$ cat src/rtl/lsu_ctrl.sv
// Load/store unit controller: byte/halfword/word MIPS loads and stores over a word-only
// memory port, using read-modify-write for sub-word stores and a per-access ack timeout.
module lsu_ctrl #(
   parameter int TIMEOUT = 15
) (
   input  logic        CLK,
   input  logic        reset,
   input  logic        start,
   input  logic [5:0]  op,
   input  logic [31:0] addr,
   input  logic [31:0] wdata,
   output logic        busy,
   output logic        done,
   output logic [31:0] rdata,
   output logic [1:0]  err,
   output logic        mem_req,
   output logic        mem_we,
   output logic [31:0] mem_addr,
   output logic [31:0] mem_wdata,
   input  logic [31:0] mem_rdata,
   input  logic        mem_ack
);

   localparam logic [5:0] OP_LB  = 6'h20;
   localparam logic [5:0] OP_LH  = 6'h21;
   localparam logic [5:0] OP_LW  = 6'h23;
   localparam logic [5:0] OP_LBU = 6'h24;
   localparam logic [5:0] OP_LHU = 6'h25;
   localparam logic [5:0] OP_SB  = 6'h28;
   localparam logic [5:0] OP_SH  = 6'h29;
   localparam logic [5:0] OP_SW  = 6'h2B;

   typedef enum logic [1:0] {S_IDLE = 2'd0, S_RD = 2'd1, S_WR = 2'd2, S_DONE = 2'd3} state_t;

   state_t      r_state;
   state_t      w_state_next;
   logic [3:0]  r_op;
   logic [31:0] r_addr;
   logic [15:0] r_wdata;
   logic [31:0] r_mem_wdata;
   logic [31:0] r_rdata;
   logic [1:0]  r_err;
   logic [7:0]  r_cnt;

   logic        w_accept;
   logic        w_legal;
   logic        w_misalign;
   logic        w_in_mem;
   logic        w_timeout;
   logic        w_is_load;
   logic        w_is_half;
   logic        w_signed;
   logic [7:0]  w_lane_byte;
   logic [15:0] w_lane_half;
   logic [31:0] w_load_data;
   logic [31:0] w_merged;

   // Low opcode nibble encodes the access: bit3 store, bit2 unsigned, bits1:0 size.
   assign w_accept  = start && (r_state == S_IDLE);
   assign w_in_mem  = (r_state == S_RD) || (r_state == S_WR);
   assign w_timeout = w_in_mem && !mem_ack && (r_cnt == 8'(TIMEOUT - 1));
   assign w_is_load = !r_op[3];
   assign w_is_half = (r_op[1:0] == 2'b01);
   assign w_signed  = !r_op[2];

   always_comb begin
      w_legal    = 1'b0;
      w_misalign = 1'b0;
      case (op)
         OP_LB, OP_LBU, OP_SB: w_legal = 1'b1;
         OP_LH, OP_LHU, OP_SH: begin
            w_legal    = 1'b1;
            w_misalign = addr[0];
         end
         OP_LW, OP_SW: begin
            w_legal    = 1'b1;
            w_misalign = |addr[1:0];
         end
         default: ;
      endcase
   end

   assign w_lane_byte = mem_rdata[{r_addr[1:0], 3'b000} +: 8];
   assign w_lane_half = mem_rdata[{r_addr[1], 4'b0000} +: 16];

   always_comb begin
      w_load_data = mem_rdata;
      case (r_op[1:0])
         2'b00:   w_load_data = {{24{w_signed & w_lane_byte[7]}}, w_lane_byte};
         2'b01:   w_load_data = {{16{w_signed & w_lane_half[15]}}, w_lane_half};
         default: ;
      endcase
   end

   for (genvar gi = 0; gi < 4; gi++) begin : g_lane
      logic w_hit;
      assign w_hit = w_is_half ? (r_addr[1] == 1'(gi / 2)) : (r_addr[1:0] == 2'(gi));
      assign w_merged[8*gi +: 8] = !w_hit    ? mem_rdata[8*gi +: 8] :
                                   w_is_half ? r_wdata[8*(gi % 2) +: 8] : r_wdata[7:0];
   end

   always_ff @(posedge CLK) begin
      if (!reset) r_state <= S_IDLE;
      else        r_state <= w_state_next;
   end

   always_comb begin
      w_state_next = r_state;
      case (r_state)
         S_IDLE: begin
            if (w_accept) begin
               if (!w_legal || w_misalign) w_state_next = S_DONE;
               else if (op == OP_SW)       w_state_next = S_WR;
               else                        w_state_next = S_RD;
            end
         end
         S_RD: begin
            if (mem_ack)        w_state_next = w_is_load ? S_DONE : S_WR;
            else if (w_timeout) w_state_next = S_DONE;
         end
         S_WR:    if (mem_ack || w_timeout) w_state_next = S_DONE;
         S_DONE:  w_state_next = S_IDLE;
         default: w_state_next = S_IDLE;
      endcase
   end

   always_comb begin
      busy    = (r_state != S_IDLE);
      done    = (r_state == S_DONE);
      mem_req = w_in_mem;
      mem_we  = (r_state == S_WR);
   end

   assign mem_addr  = {r_addr[31:2], 2'b00};
   assign mem_wdata = r_mem_wdata;
   assign rdata     = r_rdata;
   assign err       = r_err;

   always_ff @(posedge CLK) begin
      if (!reset) begin
         r_op        <= '0;
         r_addr      <= '0;
         r_wdata     <= '0;
         r_mem_wdata <= '0;
         r_rdata     <= '0;
         r_err       <= 2'b00;
         r_cnt       <= '0;
      end else begin
         if (w_accept) begin
            r_op    <= op[3:0];
            r_addr  <= addr;
            r_wdata <= wdata[15:0];
            if (!w_legal) begin
               r_err   <= 2'b10;
               r_rdata <= '0;
            end else if (w_misalign) begin
               r_err   <= 2'b01;
               r_rdata <= '0;
            end else begin
               r_err <= 2'b00;
               if (op == OP_SW) r_mem_wdata <= wdata;
            end
         end
         if ((r_state == S_RD) && mem_ack) begin
            if (w_is_load) r_rdata     <= w_load_data;
            else           r_mem_wdata <= w_merged;
         end else if (w_timeout) begin
            r_err   <= 2'b11;
            r_rdata <= '0;
         end
         // Counts no-ack cycles; any state change (including RD->WR) restarts it.
         if (w_in_mem && (w_state_next == r_state)) r_cnt <= r_cnt + 8'd1;
         else                                       r_cnt <= '0;
      end
   end

endmodule

$ cat config.mk
export PLATFORM = asap7
export DESIGN_NAME = lsu_ctrl
export DESIGN_NICKNAME = d
export VERILOG_FILES = /design/src/rtl/lsu_ctrl.sv
export SDC_FILE = /design/constraint.sdc
export NUM_CORES = 1
export LEC_CHECK = 0
export BUFFER_PORTS_ARGS = -buffer_cell BUFx4_ASAP7_75t_R
export CORE_MARGIN = 1
export CORE_UTILIZATION = 45
export CORNER = WC
export CTS_BUF_LIST = BUFx16f_ASAP7_75t_R
export DETAILED_ROUTE_END_ITERATION = 10
export PLACE_DENSITY_LB_ADDON = 0.2
export REMOVE_ABC_BUFFERS = 1
export SYNTH_ARGS = -nofsm -noshare
export SYNTH_HDL_FRONTEND = slang
export SYNTH_SLANG_ARGS = --single-unit
$ cat constraint.sdc
# times in ps, capacitances in fF
create_clock -name CLK -period 880 [get_ports CLK]
set_input_delay 176 -clock CLK [delete_from_list [all_inputs] [get_ports CLK]]
set_output_delay 176 -clock CLK [all_outputs]
set_load 3 [all_outputs]
Word-level counts from Yosys, hierarchy flattened
Index checks and enable logic that the tools add are counted.
{"block": "word_totals", "ff_bits": 128, "input_bits": 106, "output_inout_bits": 102, "word_cells": 88}
{"block": "op_classes", "addsub": 1, "n_eq_ne": 17, "shift": 2, "n_mux": 37, "bitwise_logic": 3, "reduce_logical": 20}
{"operator": "2-to-1 mux 32 bit", "n": 12}
{"operator": "case mux 32 bit (2 select lines)", "n": 1}
{"operator": "== test 6 bit, second input constant", "n": 8}
{"operator": "2-to-1 mux 8 bit", "n": 5}
{"operator": "indexed part select 32 x 6 -> 16 bit", "n": 1}
{"operator": "indexed part select 32 x 6 -> 8 bit", "n": 1}
{"operator": "2-to-1 mux 2 bit", "n": 10}
{"operator": "adder 8 x 1 -> 8 bit, second input constant", "n": 1}
{"operator": "== test 2 bit, second input constant", "n": 4}
{"operator": "== test 8 x 4 -> 1 bit, second input constant", "n": 1}
{"operator": "case mux 2 bit (4 select lines)", "n": 1}
{"operator": "OR reduction 8 bit", "n": 1}
{"operator": "2-to-1 mux 1 bit", "n": 7}
{"operator": "== test 2 x 1 -> 1 bit, second input constant", "n": 3}
{"operator": "logical NOT 2 bit", "n": 3}
{"operator": "logical AND 1 bit", "n": 5}
{"operator": "OR reduction 2 bit", "n": 2}
{"operator": "logical NOT 1 bit", "n": 3}
{"operator": "logical OR 1 bit", "n": 3}
{"operator": "OR reduction 3 bit", "n": 1}
{"operator": "AND 1 bit", "n": 2}
{"operator": "== test 2 bit", "n": 1}
{"operator": "case mux 1 bit (2 select lines)", "n": 1}
{"operator": "AND reduction 2 bit", "n": 1}
{"operator": "2 further kinds", "n": 2}

Depth between registers and ports, before layout
Gate-level depths: netlist (run 1).
{"block": "logic_depth", "word_depth": 11, "mapped_depth": 10, "mapped_depth_nobuf": 6}

Least setup slack after synthesis (run 1)
No wires, ideal clock.
{"block": "synth_timing", "kind": "in2reg", "start": "input port op[2]", "end": "register r_rdata[1], in the netlist rdata[1]", "setup_ps": 8.2, "t_arrival_ps": 493.6, "required_time_ps": 871.8, "path_slack_ps": 378.2, "cell_stages": 8, "path_buffers": 2, "cell_sequence": "AND2x2 -> OR5x1 -> AOI22x1 -> OAI21x1 -> BUFx3 -> AO21x1 -> OA211x2 -> BUFx3"}
{"block": "synth_via", "elab_chain_cells": 8, "elab_cells_between_ends": 19, "classes_between": "8 x eq/ne; 8 x mux; 3 x reduce/logical"}
{"element": "start, declared", "line": "9", "source": "input logic [5:0] op,"}
{"element": "== test 6 bit", "line": "69", "source": "case (op)"}
{"element": "OR reduction 3 bit / OR reduction 2 bit (equally long branches)"}
{"element": "case mux 1 bit (2 select lines)", "line": "69"}
{"element": "2-to-1 mux 32 bit", "line": "156", "source": "end else if (w_misalign) begin"}
{"element": "2-to-1 mux 32 bit (*)", "line": "153", "source": "if (!w_legal) begin"}
{"element": "2-to-1 mux 32 bit (*)", "line": "149", "source": "if (w_accept) begin"}
{"element": "2-to-1 mux 32 bit, on equally long branches", "line": "167, 165"}
{"element": "2-to-1 mux 32 bit (*)", "line": "164", "source": "if ((r_state == S_RD) && mem_ack) begin"}
{"element": "end signal, assigned", "line": "165", "source": "if (w_is_load) r_rdata <= w_load_data;"}
{"element": "end, declared", "line": "41", "source": "logic [31:0] r_rdata;"}
Mark *: on every way between the ends. The rest lies on a longest branch, timed or not.
A chain may end at the register's enable or synchronous reset.

Final worst setup path (run 1)
{"block": "layout_timing", "start": "register r_state[0]", "end": "register r_mem_wdata[29], in the netlist mem_wdata[29]"}
{"block": "layout_via", "elab_chain_cells": 5, "elab_cells_between_ends": 7, "classes_between": "1 x eq/ne; 3 x mux; 3 x reduce/logical"}
{"element": "start, declared", "line": "35", "source": "state_t r_state;"}
{"element": "start signal, assigned", "line": "104", "source": "else r_state <= w_state_next;"}
{"element": "logical NOT 2 bit", "line": "59", "source": "assign w_accept = start && (r_state == S_IDLE);"}
{"element": "logical AND 1 bit", "line": "59"}
{"element": "2-to-1 mux 32 bit", "line": "149"}
{"element": "2-to-1 mux 32 bit", "line": "165"}
{"element": "2-to-1 mux 32 bit (*)", "line": "164"}
{"element": "end signal, assigned", "line": "161", "source": "if (op == OP_SW) r_mem_wdata <= wdata;"}
{"element": "end signal, assigned", "line": "166", "source": "else r_mem_wdata <= w_merged;"}
{"element": "end, declared", "line": "40", "source": "logic [31:0] r_mem_wdata;"}
Marks and branches as above.

==> results of run 1 <==
## flip-flops by register name, indices dropped and copies added, names as in the netlist
name	count
err	2
mem_wdata	32
r_addr	32
r_cnt	8
r_op	4
r_state	2
r_wdata	16
rdata	32
## metrics by stage
stage	std cells	area (µm²)	hold slack [ps]	setup slack (ps)
6_report	1109	125	76.4	258
4_1_cts	1109	125	77.3	255
3_5_place_dp	1077	118	77.3	258
5_1_grt	1109	125	80.3	229
2_1_floorplan	748	92.8	74.4	181
3_3_place_gp	1077	118	76.5	266
## power by group
part	leakage, nW	switching (mW)	internal (mW)
logic	1300	0.0549	0.0557
clock network	144	0.0669	0.114
registers	338	0.00823	0.154
## critical path: stages (launching register included)
cell and delay, ps:
DFFHQNx1 121, NAND2x2 117, OR2x2 69, BUFx2 110, OA211x2 116, AO32x1 57
## cells in the mapped netlist, types with 2 or more instances
library cell,n,share of area
NOR2x1,5,0.0042
AND2x2,26,0.022
AO22x1,19,0.024
OA211x2,71,0.079
OAI21x1,9,0.010
AND3x1,24,0.020
BUFx2,140,0.097
AOI221x1,8,0.016
AO21x1,104,0.087
OR3x1,44,0.037
DFFHQNx1,128,0.36
INVx1,140,0.058
BUFx3,17,0.014
XOR2x2,3,0.0046
BUFx6f,4,0.0056
AND5x1,17,0.019
NAND2x1,31,0.026
OR4x1,6,0.0058
AND4x1,13,0.013
AOI21x1,11,0.012
OAI22x1,14,0.019
OA21x2,32,0.031
AO21x2,3,0.0029
AO32x1,16,0.018
OR2x2,15,0.012
OR5x1,2,0.0022
## metal layers
| metal | routed length (µm) | part of all wire |
|---|---|---|
| M2 | 1020 | 0.39 |
| M3 | 1210 | 0.47 |
| M4 | 272 | 0.10 |
| M5 | 94 | 0.036 |
| M6 | 0 | 0 |
| M7 | 0 | 0 |
## cell families (layout without fill, tap and decap cells)
| family | count (synthesis) | in the layout |
|---|---|---|
| buffers and inverters | 302 | 390 |
| DFF | 128 | 128 |
| other | 1 | 2 |
| AOI/OAI and AO/OA | 288 | 288 |
| and+or+nand+nor | 186 | 186 |
| xor gates and xnor gates | 3 | 3 |
## path summary, 6_finish.rpt
kind | depth (start not counted) | to | slack, ps
max | 5 | mem_wdata[29] | 258
min | 1 | mem_wdata[16] | 76
max reg2reg | 5 | mem_wdata[29] | 258
min reg2reg | 1 | mem_wdata[16] | 76
## cell type report
| class | instances | area, µm² |
|---|---|---|
| clock buffers | 18 | 5.77 |
| multi-input cells | 477 | 49.2 |
| fillers | 1305 | 105 |
| repair buffers | 217 | 21.8 |
| inverters | 141 | 6.18 |
| flip-flops and latches | 128 | 37.3 |
| tie cells | 2 | 0.0875 |
| clock inverters | 14 | 1.09 |
| well taps | 112 | 3.27 |
==> reports/results.ini, run 1 <==
[synthesis]
netlist_area_um2=105
synthArstFlopShare=0
yosys.area_share.simple=0.165
synthAdderAreaFrac=0
synthDistinctLibCells=32
syn_inst=908
yosysSeqAreaShare=0.355
ys_ff_latch=128
synth_xor_area_frac=0.00458
avgSynthCellArea_um2=0.116
yosysWarnings=1
synth_comb_area_leader=compound AO/OA/AOI/OAI gates
synthFlopType=DFFHQNx1
synth_compound_area_frac=0.299

[setup_path]
reg2reg_from=r_state[0]
path_max_fanout=34
critPathArrivalTime_ps=679
worstSetupStartpoint=r_state[0]
end_kind=flop
cp.required_ps=937
worstSetupStartpointType=flop
timing_worst_setup_path_type=reg -> reg

[global_route]
grt-ovfl-total=0
groute.usage.overall=0.104
grt_pass1_vias=7488
m4_usage=0.0405
grt_start_max_net_pins=69
use_m2=0.241
grt_pass1_wl_mm=3.98
busiest_layer=M2
use_m3=0.199

[layout]
final_layout_size_suffix_gt1_frac=0.402
nets=1090
layout_common_cells=BUFx4 (205), INVx1 (142), DFFHQNx1 (127)
syn_to_final_growth_pct=18.8
diodes=0
layout_commonest_cell=BUFx4
post-route-util=0.542

[sta]
final.setup.tns_ps=0
slew_violations=0
finClkSkew_ps=6.87
fmax_mhz=1610
min_period_over_period=0.707
setup_violations=0
tightest_slew_ps=254
max-slew-margin-rel=0.205
finalHoldViolations=0
period_needed_ps=622
rsz0062_at_grt=no

[pwr]
finalPower_mw=0.456
ir_drop_mv=1.61
p_leak_nw=1780
p_per_area_mw_per_mm2=3650

[cts]
cts_root_buffer=BUFx16f
cts_sinks=128
ctsLongestPathBuffers=2
cts_buffers=17
cts_tree=done
clock_latency_ps=82
cts_htree_levels=4
clk_pin_slew_ps=17
cts_hold_buf=0
cts_resized=0
cts_setup_buffers=0

[die]
start_util=0.456
dieArea_um2=299
die_w_um=17.3
die_h_um=17.3
coreArea_um2=230
row_count=56
io-pin-count=208

[route]
postRouteAntennaNets=0
wl_per_cell_um=2.34
vias=8183
via_per_inst=7.38
initialDrtViolationCount=237
route.detailed.drc=0
first_pass_iters=3
wl_mm=2.59

[hold_path]
min_path_type=reg -> reg
hp-start=mem_wdata[16]

[run]
drv_cap=0

[place]
dpl.hpwl_mm=1.87
gp_routability_congestion=0.582
port_buffers=205

[status]
status=finished clean

(Power assumes the default switching activity.)
==> run 2, diff against run 1 <==
==> constraint.sdc (replaced) <==
# times in ps, capacitances in fF
create_clock -name CLK -period 521 [get_ports CLK]
set_input_delay 104.2 -clock CLK [delete_from_list [all_inputs] [get_ports CLK]]
set_output_delay 104.2 -clock CLK [all_outputs]
set_load 3 [all_outputs]
==> reports/results.ini, run 2 (same netlist as run 1, synthesis figures left out) <==
[sta]
rsz0062_at_grt=no
finClkSkew_ps=7.96  ; +1.09 ps
fmax_mhz=2020  ; +25%
period_needed_ps=496  ; -126 ps
max-slew-margin-rel=0.364  ; +0.158
finalHoldViolations=0  ; unchanged
setup_slack_ps=24.8  ; -233 ps
min_period_over_period=0.952  ; +0.245
tightest_slew_ps=204  ; -50.7 ps
setup_violations=0  ; unchanged
slew_violations=0  ; unchanged

[hold_path]
whs_path_depth=1  ; unchanged
hold_end=mem_wdata[2]
hp-start=mem_wdata[2]
min_path_type=reg -> reg

[route]
vias=8207  ; +0.29%
first_pass_iters=4  ; +1
wl_per_cell_um=2.35  ; +0.38%
via_per_inst=7.34  ; -0.51%
initialDrtViolationCount=220  ; -7.2%
route.detailed.drc=0  ; unchanged
postRouteAntennaNets=0  ; unchanged
wl_mm=2.63  ; +1.2%

[status]
status=finished clean

[cts]
clk_pin_slew_ps=17  ; about the same
cts_root_buffer=BUFx16f
cts_htree_levels=4  ; unchanged
ctsLongestPathBuffers=2  ; unchanged
cts_buffers=17  ; unchanged
cts_tree=done
cts_resized=0  ; unchanged
clock_latency_ps=83  ; about the same
cts_hold_buf=0  ; unchanged
cts_sinks=128  ; unchanged
cts_setup_buffers=0  ; unchanged

[setup_path]
path_max_fanout=19  ; -44%
cp_slowest_stage_delay_ps=122  ; about the same
rrSetupSlack_ps=25  ; -233 ps
rr_worst_depth=6  ; +1
worstSetupStartpointType=flop
critPathArrivalTime_ps=569  ; -110 ps
path_cells=INVx1, BUFx2, AO21x1, AOI221x1, AO21x1, AO22x1
cp_top_family=compound AO/OA/AOI/OAI gates
critPathBufInv=2  ; +1
cp.required_ps=593  ; -344 ps
cp_common_cell=AO21x1
slowest_stage=DFFHQNx2
timing_worst_setup_path_type=reg -> reg
reg2reg_from=r_addr[1]
reg2reg_to=mem_wdata[15]
end_kind=flop

[die]
start_util=0.456  ; unchanged
die_w_um=17.3  ; unchanged
row_count=56  ; unchanged
dieArea_um2=299  ; unchanged
die_h_um=17.3  ; unchanged
io-pin-count=208  ; unchanged
coreArea_um2=230  ; unchanged

[global_route]
grt_start_max_net_pins=41  ; -41%
grt-ovfl-total=0  ; unchanged
grt_pass1_wl_mm=3.99  ; +0.23%
groute.usage.overall=0.105  ; +0.000565
grt_pass1_vias=7482  ; -0.080%

[layout]
layout_commonest_cell=BUFx4
diodes=0  ; unchanged
layout_common_cells=BUFx4 (205), INVx1 (140), DFFHQNx1 (127)
final_layout_size_suffix_gt1_frac=0.410  ; +0.00734
nets=1100  ; +0.92%
syn_to_final_growth_pct=19.7

[place]
port_buffers=205  ; unchanged
dpl.hpwl_mm=1.93  ; +3.1%
gp_routability_congestion=0.590  ; +1.2%
dpl_worst_slack_ps=28.3  ; -230 ps

[pwr]
p_per_area_mw_per_mm2=6140  ; +68%
p_leak_nw=1810  ; +1.4%
finalPower_mw=0.773  ; +70%
ir_drop_mv=2.81  ; +75%

[run]
drv_cap=0  ; unchanged

==> run 2: cell count changes in the layout (fill, tap and decap cells not counted), sizes merged <==
cell / delta
INV: -1
BUF: +10
==> run 2: final cells by class <==
class	instances	area (µm²)
fill	1229	104
multi-input combinational	477	49.2
sequential	128	37.3
timing repair buffer	227	22.8
inverter	141	6.18
clock buffer	18	5.77
tap	112	3.27
clock inverter	13	1.08
tie	2	0.0875
==> run 2: routing by layer <==
| metal | wire length (µm) | vias to the layer above | track usage |
|---|---|---|---|
| M2 | 1030 | 4346 | 0.241 |
| M4 | 292 | 113 | 0.0477 |
| M3 | 1220 | 542 | 0.199 |
| M1 | - | 3206 | - |
| M6 | 0 | 0 | 0 |
| M5 | 89 | 0 | 0.0278 |
| M7 | 0 | - | 0 |
==> run 2: power by group <==
| part | switching (mW) | leakage [nW] | internal [mW] |
|---|---|---|---|
| Combinational | 0.0957 | 1330 | 0.0955 |
| Sequential | 0.0120 | 338 | 0.259 |
| Clock | 0.115 | 144 | 0.194 |
==> run 2: metrics by stage <==
step / cells / TNS [ps] / instance area [µm²] / utilization / hold WS, ps
2_1_floorplan: 748 / -6337 / 92.8 / - / 74.4
3_3_place_gp: 1087 / 0 / 119 / 0.517 / 76.7
3_5_place_dp: 1087 / 0 / 119 / 0.517 / 77.4
4_1_cts: 1118 / 0 / 126 / 0.546 / 77.5
5_1_grt: 1118 / 0 / 126 / 0.546 / 80.2
6_report: 1118 / 0 / 126 / 0.546 / 76.8
==> run 2: worst max path at each step <==
| stage | startpoint | endpoint | slack, ps | cells after the start |
|---|---|---|---|---|
| finish | r_addr[1] | mem_wdata[15] | 25 | 6 |
| global route | r_addr[1] | mem_wdata[15] | 8 | 6 |
| CTS | r_addr[1] | mem_wdata[10] | 28 | 6 |
| detailed placement | op[1] | rdata[21] | 28 | 8 |
| global placement | op[1] | rdata[18] | 31 | 8 |
| floorplan | r_addr[1] | rdata[24] | -150 | 6 |
